### src/rtl/fetch_queue_if.sv
// Fetch-queue signal bundle: instruction-memory request/response, redirect, and decode handshake.
// master = fetch_queue, slave = memory/decode environment.
interface fetch_queue_if #(
  parameter int XLEN = 32
);
  logic            imem_req_valid;
  logic [XLEN-1:0] imem_req_addr;
  logic            imem_req_ready;
  logic            imem_resp_valid;
  logic [31:0]     imem_resp_data;
  logic            redirect_valid;
  logic [XLEN-1:0] redirect_pc;
  logic            if_valid;
  logic            if_ready;
  logic [31:0]     if_instr;
  logic [XLEN-1:0] if_pc;

  modport master (
    output imem_req_valid, imem_req_addr, if_valid, if_instr, if_pc,
    input  imem_req_ready, imem_resp_valid, imem_resp_data,
           redirect_valid, redirect_pc, if_ready
  );

  modport slave (
    input  imem_req_valid, imem_req_addr, if_valid, if_instr, if_pc,
    output imem_req_ready, imem_resp_valid, imem_resp_data,
           redirect_valid, redirect_pc, if_ready
  );
endinterface

### src/rtl/fetch_queue.sv
// Credit-based instruction prefetch queue: issues sequential fetches, buffers in-order
// responses with their PCs, and flushes/discards stale responses on redirect.
module fetch_queue #(
  parameter int              XLEN     = 32,
  parameter int              DEPTH    = 4,
  parameter logic [XLEN-1:0] RESET_PC = '0
) (
  input  logic          clk,
  input  logic          rst,
  fetch_queue_if.master fq
);

  localparam int PW = (DEPTH > 1) ? $clog2(DEPTH) : 1;
  localparam int CW = PW + 1;
  localparam logic [CW:0] DEPTH_C = (CW+1)'(DEPTH);

  typedef struct packed {
    logic [31:0]     instr;
    logic [XLEN-1:0] pc;
  } entry_t;

  entry_t          buf_q [DEPTH];
  entry_t          buf_d [DEPTH];
  logic [PW-1:0]   wr_ptr_q, wr_ptr_d;
  logic [PW-1:0]   rd_ptr_q, rd_ptr_d;
  logic [CW-1:0]   count_q, count_d;
  logic [CW-1:0]   outst_q, outst_d;
  logic [CW-1:0]   discard_q, discard_d;
  logic [XLEN-1:0] fetch_pc_q, fetch_pc_d;
  logic [XLEN-1:0] resp_pc_q, resp_pc_d;

  logic [XLEN-1:0] redir_tgt;
  logic [CW:0]     inflight;
  logic            req_fire;
  logic            resp_in;
  logic            push;
  logic            pop;

  // Buffered + outstanding never exceeds DEPTH, so every outstanding response owns a slot.
  always_comb begin
    redir_tgt         = {fq.redirect_pc[XLEN-1:2], 2'b00};
    inflight          = {1'b0, count_q} + {1'b0, outst_q};
    fq.imem_req_valid = !rst && !fq.redirect_valid && (inflight < DEPTH_C);
    fq.imem_req_addr  = fetch_pc_q;
    req_fire          = fq.imem_req_valid && fq.imem_req_ready;
    resp_in           = fq.imem_resp_valid && (outst_q != '0);
    push              = resp_in && !fq.redirect_valid && (discard_q == '0);
    fq.if_valid       = !rst && (count_q != '0);
    pop               = fq.if_valid && fq.if_ready && !fq.redirect_valid;
    fq.if_instr       = buf_q[rd_ptr_q].instr;
    fq.if_pc          = buf_q[rd_ptr_q].pc;
  end

  always_comb begin
    buf_d      = buf_q;
    wr_ptr_d   = wr_ptr_q;
    rd_ptr_d   = rd_ptr_q;
    fetch_pc_d = fetch_pc_q;
    resp_pc_d  = resp_pc_q;
    count_d    = count_q + CW'(push) - CW'(pop);
    outst_d    = outst_q + CW'(req_fire) - CW'(resp_in);
    discard_d  = discard_q;

    if (push) begin
      buf_d[wr_ptr_q] = '{instr: fq.imem_resp_data, pc: resp_pc_q};
      wr_ptr_d        = wr_ptr_q + PW'(1);
      resp_pc_d       = resp_pc_q + XLEN'(4);
    end
    if (pop)
      rd_ptr_d = rd_ptr_q + PW'(1);
    if (req_fire)
      fetch_pc_d = fetch_pc_q + XLEN'(4);
    if (resp_in && (discard_q != '0))
      discard_d = discard_q - CW'(1);

    // Everything still in flight belongs to the old path; a response landing now is dropped too.
    if (fq.redirect_valid) begin
      fetch_pc_d = redir_tgt;
      resp_pc_d  = redir_tgt;
      count_d    = '0;
      wr_ptr_d   = '0;
      rd_ptr_d   = '0;
      discard_d  = outst_d;
    end
  end

  always_ff @(posedge clk) begin
    if (rst) begin
      wr_ptr_q   <= '0;
      rd_ptr_q   <= '0;
      count_q    <= '0;
      outst_q    <= '0;
      discard_q  <= '0;
      fetch_pc_q <= RESET_PC;
      resp_pc_q  <= RESET_PC;
    end else begin
      wr_ptr_q   <= wr_ptr_d;
      rd_ptr_q   <= rd_ptr_d;
      count_q    <= count_d;
      outst_q    <= outst_d;
      discard_q  <= discard_d;
      fetch_pc_q <= fetch_pc_d;
      resp_pc_q  <= resp_pc_d;
    end
  end

  // Storage needs no reset: entries are only observable once count is nonzero.
  always_ff @(posedge clk) begin
    buf_q <= buf_d;
  end

endmodule

### src/flat_wrapper.sv
// flat-port wrapper written by rule: the top's interface ports become plain ports
module fetch_queue_flat 
#(
  parameter int              XLEN     = 32,
  parameter int              DEPTH    = 4,
  parameter logic [XLEN-1:0] RESET_PC = '0
)
  (clk, rst, fq_imem_req_valid, fq_imem_req_addr, fq_if_valid, fq_if_instr, fq_if_pc, fq_imem_req_ready, fq_imem_resp_valid, fq_imem_resp_data, fq_redirect_valid, fq_redirect_pc, fq_if_ready);
  fetch_queue_if #(.XLEN(XLEN)) fq_i ();
  input  logic clk;
  input  logic rst;
  output wire logic [$bits(fq_i.imem_req_valid)-1:0] fq_imem_req_valid;
  output wire logic [$bits(fq_i.imem_req_addr)-1:0] fq_imem_req_addr;
  output wire logic [$bits(fq_i.if_valid)-1:0] fq_if_valid;
  output wire logic [$bits(fq_i.if_instr)-1:0] fq_if_instr;
  output wire logic [$bits(fq_i.if_pc)-1:0] fq_if_pc;
  input wire logic [$bits(fq_i.imem_req_ready)-1:0] fq_imem_req_ready;
  input wire logic [$bits(fq_i.imem_resp_valid)-1:0] fq_imem_resp_valid;
  input wire logic [$bits(fq_i.imem_resp_data)-1:0] fq_imem_resp_data;
  input wire logic [$bits(fq_i.redirect_valid)-1:0] fq_redirect_valid;
  input wire logic [$bits(fq_i.redirect_pc)-1:0] fq_redirect_pc;
  input wire logic [$bits(fq_i.if_ready)-1:0] fq_if_ready;
  assign fq_imem_req_valid = fq_i.imem_req_valid;
  assign fq_imem_req_addr = fq_i.imem_req_addr;
  assign fq_if_valid = fq_i.if_valid;
  assign fq_if_instr = fq_i.if_instr;
  assign fq_if_pc = fq_i.if_pc;
  assign fq_i.imem_req_ready = fq_imem_req_ready;
  assign fq_i.imem_resp_valid = fq_imem_resp_valid;
  assign fq_i.imem_resp_data = fq_imem_resp_data;
  assign fq_i.redirect_valid = fq_redirect_valid;
  assign fq_i.redirect_pc = fq_redirect_pc;
  assign fq_i.if_ready = fq_if_ready;
  fetch_queue #(.XLEN(XLEN), .DEPTH(DEPTH), .RESET_PC(RESET_PC)) u_core (.clk(clk), .rst(rst), .fq(fq_i));
endmodule
### config.mk
export PLATFORM = ihp-sg13g2
export DESIGN_NAME = fetch_queue_flat
export DESIGN_NICKNAME = d
export VERILOG_FILES = /design/src/rtl/fetch_queue_if.sv /design/src/rtl/fetch_queue.sv /design/src/flat_wrapper.sv
export SDC_FILE = /design/constraint.sdc
export NUM_CORES = 1
export LEC_CHECK = 0
export BUFFER_PORTS_ARGS = -buffer_cell sg13g2_buf_2
export CORE_MARGIN = 25
export CORE_UTILIZATION = 41
export DETAILED_ROUTE_END_ITERATION = 8
export PLACE_DENSITY = 0.7
export SYNTH_ARGS = -nofsm -noshare
export SYNTH_HDL_FRONTEND = slang
export SYNTH_SLANG_ARGS = --single-unit
### constraint.sdc
create_clock -name clk -period 1.5 [get_ports clk]
set_input_delay 0.225 -clock clk [delete_from_list [all_inputs] [get_ports clk]]
set_output_delay 0.225 -clock clk [all_outputs]
set_load 0.01 [all_outputs]
Word level (Yosys, flattened, before mapping)
Cells that the tools add are included.

Flip-flop bits (word level): 333. Bits of input ports: 70. Output and inout bits: 98. Logic and storage cells: 66.

Add/sub/neg operators: 10. $lt $le $gt $ge: 4. Mux-type cells: 12. Bitwise logic cells: 2. Reductions and logical operators: 21.

Operator list (count): bitwise mux 256 bit (1); two-way mux 64 bit (3); binary-select mux 64 bit (select 2 bit) (1); demux 64 bit (select 2 bit) (1); two-way mux 32 bit (4); adder 32 x 3 -> 32 bit, second input constant (2); logical AND 1 bit (11); nonzero test 3 bit (3); adder 3 x 1 -> 3 bit (2); greater-or-equal comparator 3 bit, second input constant (2); two-way mux 3 bit (2); inverter 2 -> 3 bit (2); nonzero test 2 bit (3); subtractor 3 x 1 -> 3 bit (2); adder 2 x 1 -> 2 bit, second input constant (2); adder 3 x 3 -> 4 bit (1); less-than comparator 4 x 3 -> 1 bit, second input constant (1); logical NOT 3 bit (1); less-than comparator 3 x 1 -> 1 bit, second input constant (1); subtractor 3 x 1 -> 3 bit, second input constant (1); logical NOT 1 bit (2); OR reduction 2 bit (1).

Depth between registers and ports, before layout
Gate-level depths: netlist (run 1).

Depth in word-level cells: 7. Depth in mapped cells: 10. Mapped depth without buffers: 6.

Worst setup path before layout (run 1)
No wires, ideal clock.

Path kind: reg2reg. Start point: register u_core.fetch_pc_q[7], in the netlist u_core.fq.imem_req_addr[7]. End point: register u_core.fetch_pc_q[29], in the netlist u_core.fq.imem_req_addr[29]. Setup time: 126 ps. Data arrival time: 1272 ps. Required time: 1374 ps. Path slack: 102 ps. Cell stages (with the launch flop): 9. Buffers on the path: 2. Period minus slack after synthesis: 1398 ps. Cells stage by stage: dfrbpq_1 > buf_4 > nand4_1 > or4_1 > buf_2 > nor4_2 > and4_1 > a21oi_1 > a21oi_1.

Cells in the longest elaborated chain, start to end: 3.

Ends and longest elaborated chain: start, declared (line fetch_queue.sv:29) `logic [XLEN-1:0] fetch_pc_q, fetch_pc_d;`; start signal, assigned (line fetch_queue.sv:102) `fetch_pc_q <= fetch_pc_d;`; adder 32 x 3 -> 32 bit (line fetch_queue.sv:72) `fetch_pc_d = fetch_pc_q + XLEN'(4);`; two-way mux 32 bit (line fetch_queue.sv:71) `if (req_fire)`; two-way mux 32 bit (line fetch_queue.sv:77) `if (fq.redirect_valid) begin`.

No other way between the ends. The select of a mux whose other input is x is not followed. A chain may end at the register's enable or synchronous reset.

Worst setup path in the final report (run 1)
Start point: register u_core.fetch_pc_q[14], in the netlist u_core.fq.imem_req_addr[14]. End point: register u_core.fetch_pc_q[24], in the netlist u_core.fq.imem_req_addr[24].

Same word-level chain as after synthesis.

==> flow_summary.ini, run 1 <==
[floorplan]
die_h_um = 310
tap_cells = 0
core_area_um2 = 66600
initial_core_util_pct = 41.5
dieArea_um2 = 95900
io_pins = 168
rows = 68
die_width_um = 310

[clock_tree]
htree_levels = 3
clk_latency_ns = 0.32
cts.clk_slew.worst_paths_ns = 0.03
ctsHoldBuffers = 0
cts_tree = done
clockRootBuffer = buf_8
cts_buffers = 50
cts_sinks = 321
cts_buffer_depth = 3

[routing]
routed_via_density = 5.74
vias = 10100
wl_per_cell_um = 30.1
drtIter0Drc = 420
antenna_left = 0
drc_errors = 0
detail_route.wirelength_um = 52900
dr.pass1.iters = 4

[worst_setup_path]
critPathSlowestCell = or4_1
r2r-end = u_core.fq.imem_req_addr[24]
cp_data_required_time_ns = 1.69
r2r_cells = 8
startpoint_type = register
crit_path_cell_trace = nand4_1, or4_1, buf_4, buf_1, nor3_2, buf_1, nand4_1, nand3_1
crit_family = simple AND/OR/NAND/NOR gates
cp.arrival_ns = 1.62
worstSetupEndpointType = register
r2r_slack_ns = 0.07
path_class = reg2reg
max_stage_delay_ns = 0.24
timing.rr.start = u_core.fq.imem_req_addr[14]
crit_fanout = 6
crit_buf_inv = 3

[finish]
antenna_cells = 0
final_cell_mix = tiehi, dfrbpq_1, mux2_1, buf_2, buf_1
area_delta_synth_final_pct = 25.2
fin_area_um2 = 34600
layout_commonest_cell = tiehi
utilization_pct = 51.9
drive_above_1_share_pct = 17.5
fin_nets = 1822

[worst_hold_path]
min_from = fq_redirect_pc[25]
hold_depth = 3
hold_path.class = in2reg
hold_end = u_core.fq.imem_req_addr[25]

[timing]
hold_viol = 0
slew_viol_final = 0
skew_ns = 0.00951
setup_viol = 0
drv_fanout = 0
tightest_slew_ns = 0.289
fin_crit_ns = 1.43
fmax_ghz = 0.699
rsz0062_at_grt = true
finalCritPeriodShare_pct = 95.4
slew_headroom_pct = 88.5

[pwr]
pwr_density_cell_nw_per_um2 = 644
irDropWorstVdd_mv = 13.3
power.static_leakage_nw = 2240
power_mw = 22.3

[logic_synthesis]
yosysTopAreaCell = dfrbpq_1
ys_ff_latch = 321
yosys_warnings = 1
synth_area_um2 = 27600
avgSynthCellArea_um2 = 24.2
synth_area_leaders = dfrbpq_1, mux2_1, mux4_1
synth_top_area_share_pct = 56.9
synth_seq_area_share_pct = 56.9
synthDistinctLibCells = 36
ys.flop_type = dfrbpq_1
synthCells = 1142

[global_routing]
grt_overflow = 0
grt_pass1_wl_um = 80900
grt_max_degree = 9
grt_pass1_vias = 11200
grt_usage_pct = 7.07
antenna_found_initial = 0

[place]
dp_hpwl_um = 41400
place_area_um2 = 31800
place.gp.congestion = 0.536
io_buffers = 161

[status]
status = completed

[run]
cap_violations = 0
cell families after synthesis:
group           Yosys count  synth area share [%]
flops                   321                  56.9
mux                     310                  24.8
other cells               2                0.0525
buf+inv                 127                  4.31
simple gates            209                  7.21
xor+xnor                 38                  2.00
compound gates          135                  4.72
power breakdown:
part	internal, mW	switching (mW)
logic	1.06	0.864
clock network	5.16	2.56
registers	12.4	0.231
total	18.6	3.65
per-layer routing:
| layer | vias up | routed length [um] | share of wire [%] | global-route usage, % |
|---|---|---|---|---|
| Metal5 | - | 0 | 0 | 0 |
| Metal4 | 0 | 759 | 1.4 | 0.0175 |
| Metal3 | 150 | 24200 | 46 | 11.8 |
| Metal2 | 4571 | 27900 | 53 | 17.0 |
| Metal1 | 5370 | - | - | - |
worst max-delay path by stage:
stage          cells after the start                        start                     endpoint  slack (ns)
3_5_place_dp                      10           fq_imem_resp_valid            u_core.buf_q[251]       -0.54
4_1_cts                            4           u_core.rd_ptr_q[0]              fq_if_instr[10]        0.01
3_3_place_gp                       9           fq_imem_resp_valid         u_core.resp_pc_q[27]        0.03
5_1_grt                            8   u_core.fq.imem_req_addr[5]  u_core.fq.imem_req_addr[24]       -0.03
2_1_floorplan                      8   u_core.fq.imem_req_addr[7]  u_core.fq.imem_req_addr[29]        0.10
6_report                           8  u_core.fq.imem_req_addr[14]  u_core.fq.imem_req_addr[24]        0.07
synth_stat cells (5+ instances only):
cell type,number
dfrbpq_1,321
mux2_1,248
buf_1,62
mux4_1,62
a21oi_1,61
o21ai_1,46
nor2_1,43
buf_2,32
nand2_1,32
nand3_1,31
xor2_1,25
nor3_1,22
nand4_1,18
a22oi_1,17
xnor2_1,13
buf_4,12
inv_1,12
and2_1,11
and3_1,10
buf_8,9
and4_1,8
a221oi_1,6
nand3b_1,6
nor2b_1,6
a21o_1,5
nand2b_1,5
worst register-to-register path: cells and delay by family, from the launching register on:
kind	cells	stage delay, ns
buffers and inverters	3	0.32
flip-flops	1	0.21
AND/OR/NAND/NOR	5	0.78
registers in the layout, summed over array words and instances, names as in the netlist:
register,flops
u_core.buf_q,248
u_core.count_q,3
u_core.discard_q,3
u_core.fq.imem_req_addr,30
u_core.outst_q,3
u_core.rd_ptr_q,2
u_core.resp_pc_q,30
u_core.wr_ptr_q,2
repair_timing:
item / 4_1_cts / 5_1_grt
gates resized for setup: 18 / 27
setup endpoints to repair: 57 / 93
pin swaps: 0 / 15
setup buffers: 1 / 21
per-stage QoR:
stage               hold slack, ns  TNS [ns]  std cells  setup slack [ns]
detailed placement           0.309     -5.66       1678            -0.536
CTS                         0.0701         0       1738            0.0142
global route                0.0752   -0.0951       1759           -0.0256
finish                       0.105         0       1759            0.0695
global placement             0.308         0       1676            0.0348
floorplan                    0.299         0       1465             0.102
cell type report:
class	count	area [um^2]
Timing Repair Buffer	350	3260
Multi-Input combinational cell	692	10800
Fill cell	3518	32000
Inverter	12	65.3
Clock buffer	58	2430
Tie cell	325	2360
Clock inverter	1	5.44
Sequential cell	321	15700
No activity file was read; power rests on OpenSTA's default activity.
==> run 2: changes to the inputs <==
==> constraint.sdc (replaced) <==
create_clock -name clk -period 1.5 [get_ports clk]
set_input_delay 0.375 -clock clk [delete_from_list [all_inputs] [get_ports clk]]
set_output_delay 0.375 -clock clk [all_outputs]
set_load 0.01 [all_outputs]
==> run 2 against run 1 <==
The flow now finishes with violations (setup timing). Worst hold slack gained 0.15 ns. Wire length grew 0.39%. Sequential power is essentially flat. Flip-flop and latch count did not move.
==> flow_summary.ini, run 2 (synthesized netlist as in run 1, its figures left out) <==
[status]
violations = setup timing
status = complete, but fails checks

[routing]
vias = 10100
wl_per_cell_um = 30.1
routed_via_density = 5.72
antenna_left = 0
drtIter0Drc = 361
dr.pass1.iters = 4
detail_route.wirelength_um = 53100
drc_errors = 0

[timing]
fin_ws_ns = -0.00608
hold_viol = 0
slew_headroom_pct = 88.7
tightest_slew_ns = 0.284
skew_ns = 0.0112
slew_viol_final = 0
setup_viol = 1
fin_crit_ns = 1.51
finalCritPeriodShare_pct = 100
fmax_ghz = 0.664
whs_ns = 0.254
rsz0062_at_grt = true
drv_fanout = 0

[place]
place.gp.congestion = 0.551
placedCellCount = 1692
dp_hpwl_um = 41500
pre_cts_slack_ns = -0.145
io_buffers = 161

[pwr]
irDropWorstVdd_mv = 30.2
power.static_leakage_nw = 2220
power_mw = 22.3
pwr_density_cell_nw_per_um2 = 636

[global_routing]
grt_usage_pct = 7.10
antenna_found_initial = 0
grt_max_degree = 9
grt_pass1_wl_um = 80900
grt_overflow = 0
grt_pass1_vias = 11000

[run]
cap_violations = 0

[clock_tree]
cts_buffers = 50
clockRootBuffer = buf_8
clk_latency_ns = 0.33
cts_tree = done
cts.clk_slew.worst_paths_ns = 0.03
htree_levels = 3
cts_sinks = 321
cts_buffer_depth = 3

[finish]
drive_above_1_share_pct = 18.6
final_cell_mix = tiehi, dfrbpq_1, mux2_1, buf_2, buf_1
multi_input_area_um2 = 10700
fill_cells = 3453
area_delta_synth_final_pct = 27.1
layout_commonest_cell = tiehi
largest_register_ffs = 248
antenna_cells = 0
top_register = u_core.buf_q
fin_cells = 1767
seq_area_um2 = 15700
fin_nets = 1830

[worst_setup_path]
path_class = reg2out
r2r_slack_ns = 0.07
worstSetupEndpointType = output port
cp_data_required_time_ns = 1.12
startpoint_type = register
cp.arrival_ns = 1.13
crit_fanout = 7

[floorplan]
io_pins = 168
die_h_um = 310
die_width_um = 310
core_area_um2 = 66600
tap_cells = 0
initial_core_util_pct = 41.5
dieArea_um2 = 95900
rows = 68

[worst_hold_path]
hold_path.class = in2reg
[run 2: cell types whose count changed in the layout (fill, tap and decap cells not counted), moves of 2 or more]
cell and delta:
dfrbpq_1 -4, buf_4 +17, nor2_1 -2, buf_16 +4
nor2_2 +2, buf_2 -15, buf_1 -11, buf_8 +13
dfrbpq_2 +4
[run 2: layer usage]
metal	vias to the layer above	GRT usage [%]	routed length, um
Metal1	5392	-	-
Metal5	-	0	0
Metal2	4586	17.3	28600
Metal3	127	11.7	24000
Metal4	0	0.0351	568
[run 2: worst max-delay path: stages, from the launching register on]
cell and delay [ns]:
dfrbpq_2 0.20, buf_8 0.11, buf_16 0.09, mux4_1 0.28, buf_2 0.12
[run 2: repair_timing]
item	CTS	global route
setup buffers	2	14
endpoints found under the hold margin	0	0
pin swaps	0	17
resized for setup	23	17
setup endpoints to repair	79	249
hold buffers	0	0
[run 2: layout make-up]
cell class / count / share of cell area, %
flip-flops and latches: 321 / 44.8
multi-input cells: 692 / 30.6
repair buffers: 358 / 10.8
clock buffers: 58 / 6.93
tie cells: 325 / 6.72
inverters: 12 / 0.186
clock inverters: 1 / 0.0155
[run 2: final timing paths]
path / start / cells past startpoint / end
worst max-delay path: u_core.rd_ptr_q[0] / 4 / fq_if_pc[12]
worst min-delay path: fq_redirect_pc[6] / 3 / u_core.resp_pc_q[6]
worst max register to register: u_core.fq.imem_req_addr[13] / 8 / u_core.fq.imem_req_addr[23]
worst min register to register: u_core.buf_q[18] / 1 / u_core.buf_q[18]
[run 2: metrics by stage]
stage | util [%] | area (um^2) | setup TNS (ns)
3_5_place_dp | 48.5 | 32300 | -20.03
6_report | 52.7 | 35100 | -0.00608
5_1_grt | 52.7 | 35100 | -2.95
2_1_floorplan | - | 30000 | 0
4_1_cts | 52.4 | 34900 | -0.986
3_3_place_gp | 48.5 | 32300 | -13.18
[run 2: where the power goes]
part | total (mW) | switching [mW] | internal [mW]
clock | 7.74 | 2.58 | 5.16
combinational | 1.93 | 0.859 | 1.08
sequential | 12.7 | 0.234 | 12.4
total | 22.3 | 3.67 | 18.7
==> run 3: changes to the inputs <==
- CORE_UTILIZATION: 41 -> 53
- GPL_ROUTABILITY_DRIVEN: not set -> 0
- PLACE_DENSITY: 0.7 -> 0.85
==> run 3 against run 2 <==
The flow now finishes without violations. Register-to-register slack worse by 0.05 ns. Worst hold slack better by 0.00073 ns. First-iteration DRC count up 35%. Power up 0.21%. Clock skew down 0.0032 ns. Sequential share of layout area down 0.24 points. Setup slack better by 0.016 ns. Clock power about the same. Utilization up 16 points. Non-clock buffer count down 6. Via count up 3.2%. Critical path type unchanged. Largest power group unchanged. Highest routed layer is now Metal5.
==> flow_summary.ini, run 3 (synthesized netlist as in run 1, its figures left out) <==
[status]
status = completed

[floorplan]
io_pins = 168
initial_core_util_pct = 53.6
die_width_um = 278
tap_cells = 0
rows = 60
die_h_um = 278
dieArea_um2 = 77500
core_area_um2 = 51600

[worst_setup_path]
startpoint_type = register
worstSetupEndpointType = output port
timing.rr.start = u_core.fq.imem_req_addr[11]
cp.arrival_ns = 1.11
crit_path_cell_trace = buf_8, buf_8, mux4_1, buf_2
path_class = reg2out
cpMostUsedCell = buf_8
crit_buf_inv = 3
crit_fanout = 8
crit_family = buffers and inverters
cp_data_required_time_ns = 1.12
crit_start = u_core.rd_ptr_q[0]
critPathSlowestCell = mux4_1
max_stage_delay_ns = 0.26

[pwr]
p_int_mw = 18.7
combPwrFrac_pct = 8.7
swShare_pct = 16.6
p_seq_share_pct = 56.7
power.static_leakage_nw = 1310
irDropWorstVdd_mv = 17.7
pwr_density_cell_nw_per_um2 = 634
clock_power_share_pct = 34.6
p_sw_mw = 3.72
power_mw = 22.4

[finish]
largest_register_ffs = 248
drive_above_1_share_pct = 19.1
antenna_cells = 0
area_delta_synth_final_pct = 27.7
final_cell_mix = tiehi, dfrbpq_1, mux2_1, buf_2, buf_1
fin_nets = 1824
top_register = u_core.buf_q
fill_cells = 2160
layout_commonest_cell = tiehi
fin_area_um2 = 35300

[timing]
fin_ws_ns = 0.0101
slew_viol_final = 0
drv_fanout = 0
slew_headroom_pct = 89.7
hold_viol = 0
setup_viol = 0
whs_ns = 0.255
fmax_ghz = 0.671
tightest_slew_ns = 0.258
finalCritPeriodShare_pct = 99.3
rsz0062_at_grt = true
fin_crit_ns = 1.49
skew_ns = 0.00798

[worst_hold_path]
min_from = fq_redirect_pc[19]
hold_path.class = in2reg

[global_routing]
grt_pass1_vias = 11100
grt_pass1_wl_um = 81400
grt_overflow = 0
antenna_found_initial = 0
grt_max_degree = 9
grt_usage_pct = 8.97

[routing]
antenna_left = 0
wl_per_cell_um = 30.8
vias = 10400
dr.pass1.iters = 5
detail_route.wirelength_um = 54300
routed_via_density = 5.92
drtIter0Drc = 488
drc_errors = 0

[clock_tree]
clk_latency_ns = 0.32
cts.clk_slew.worst_paths_ns = 0.03
cts_tree = done
htree_levels = 3
clockRootBuffer = buf_8
cts_buffers = 50
cts_sinks = 321
cts_buffer_depth = 3
ctsHoldBuffers = 0

[run]
cap_violations = 0

[place]
dp_hpwl_um = 41100
io_buffers = 161
pre_cts_slack_ns = -0.160
place_area_um2 = 32300
## run 3: worst paths after layout
| path | depth (start not counted) | slack, ns | endpoint |
|---|---|---|---|
| setup / recovery | 4 | 0.01 | fq_if_instr[29] |
| hold / removal | 3 | 0.25 | u_core.resp_pc_q[19] |
| setup reg to reg | 8 | 0.02 | u_core.fq.imem_req_addr[27] |
| hold reg to reg | 1 | 0.31 | u_core.buf_q[203] |
## run 3: power groups by stage
| stage | sequential (mW) | combinational [mW] | clock, mW |
|---|---|---|---|
| after floorplan | 12.7 | 1.17 | 0 |
| after global placement | 12.7 | 1.89 | 0 |
| after detailed placement | 12.8 | 1.92 | 0 |
| after CTS | 12.7 | 1.95 | 7.79 |
| after global routing | 12.7 | 2.13 | 8.10 |
| final | 12.7 | 1.95 | 7.75 |
## run 3: timing repair
item                                    in CTS  in global routing
endpoints found under the hold margin        0                  0
pin swaps                                    1                  8
resized for setup                           30                 26
endpoints found under the setup margin      63                 97
setup buffers                                4                 10
## run 3: final cells by class
cell class,instances,area [um^2],area share (%)
Clock inverter,1,5.44,0.0154
Sequential cell,321,15700,44.6
Tie cell,325,2360,6.68
Clock buffer,58,2430,6.90
Inverter,12,67.1,0.190
Timing Repair Buffer,352,3960,11.2
Multi-Input combinational cell,692,10800,30.5
## run 3: routing by layer
metal   up-vias  wire [um]  global-route usage [%]
Metal1     5383          -                       -
Metal2     4793      29500                    22.5
Metal3      250      23600                    14.2
Metal4        2       1280                  0.0334
Metal5        -         11                       0
## run 3: per-stage QoR
stage | utilization (%) | TNS, ns | instances
after global routing | 68.4 | -2.16 | 1761
final | 68.4 | 0 | 1761
after CTS | 67.8 | -0.144 | 1751
after global placement | 62.7 | -9.61 | 1688
after floorplan | - | 0 | 1465
after detailed placement | 62.7 | -15.83 | 1688
## run 3: worst register-to-register path, stage delays in order (launching register included)
cell and delay (ns):
dfrbpq_1 0.18, nand3_1 0.17, or4_1 0.31, buf_4 0.12
nor4_2 0.25, buf_1 0.14, nor2_1 0.04, o21ai_1 0.09
a21oi_1 0.08
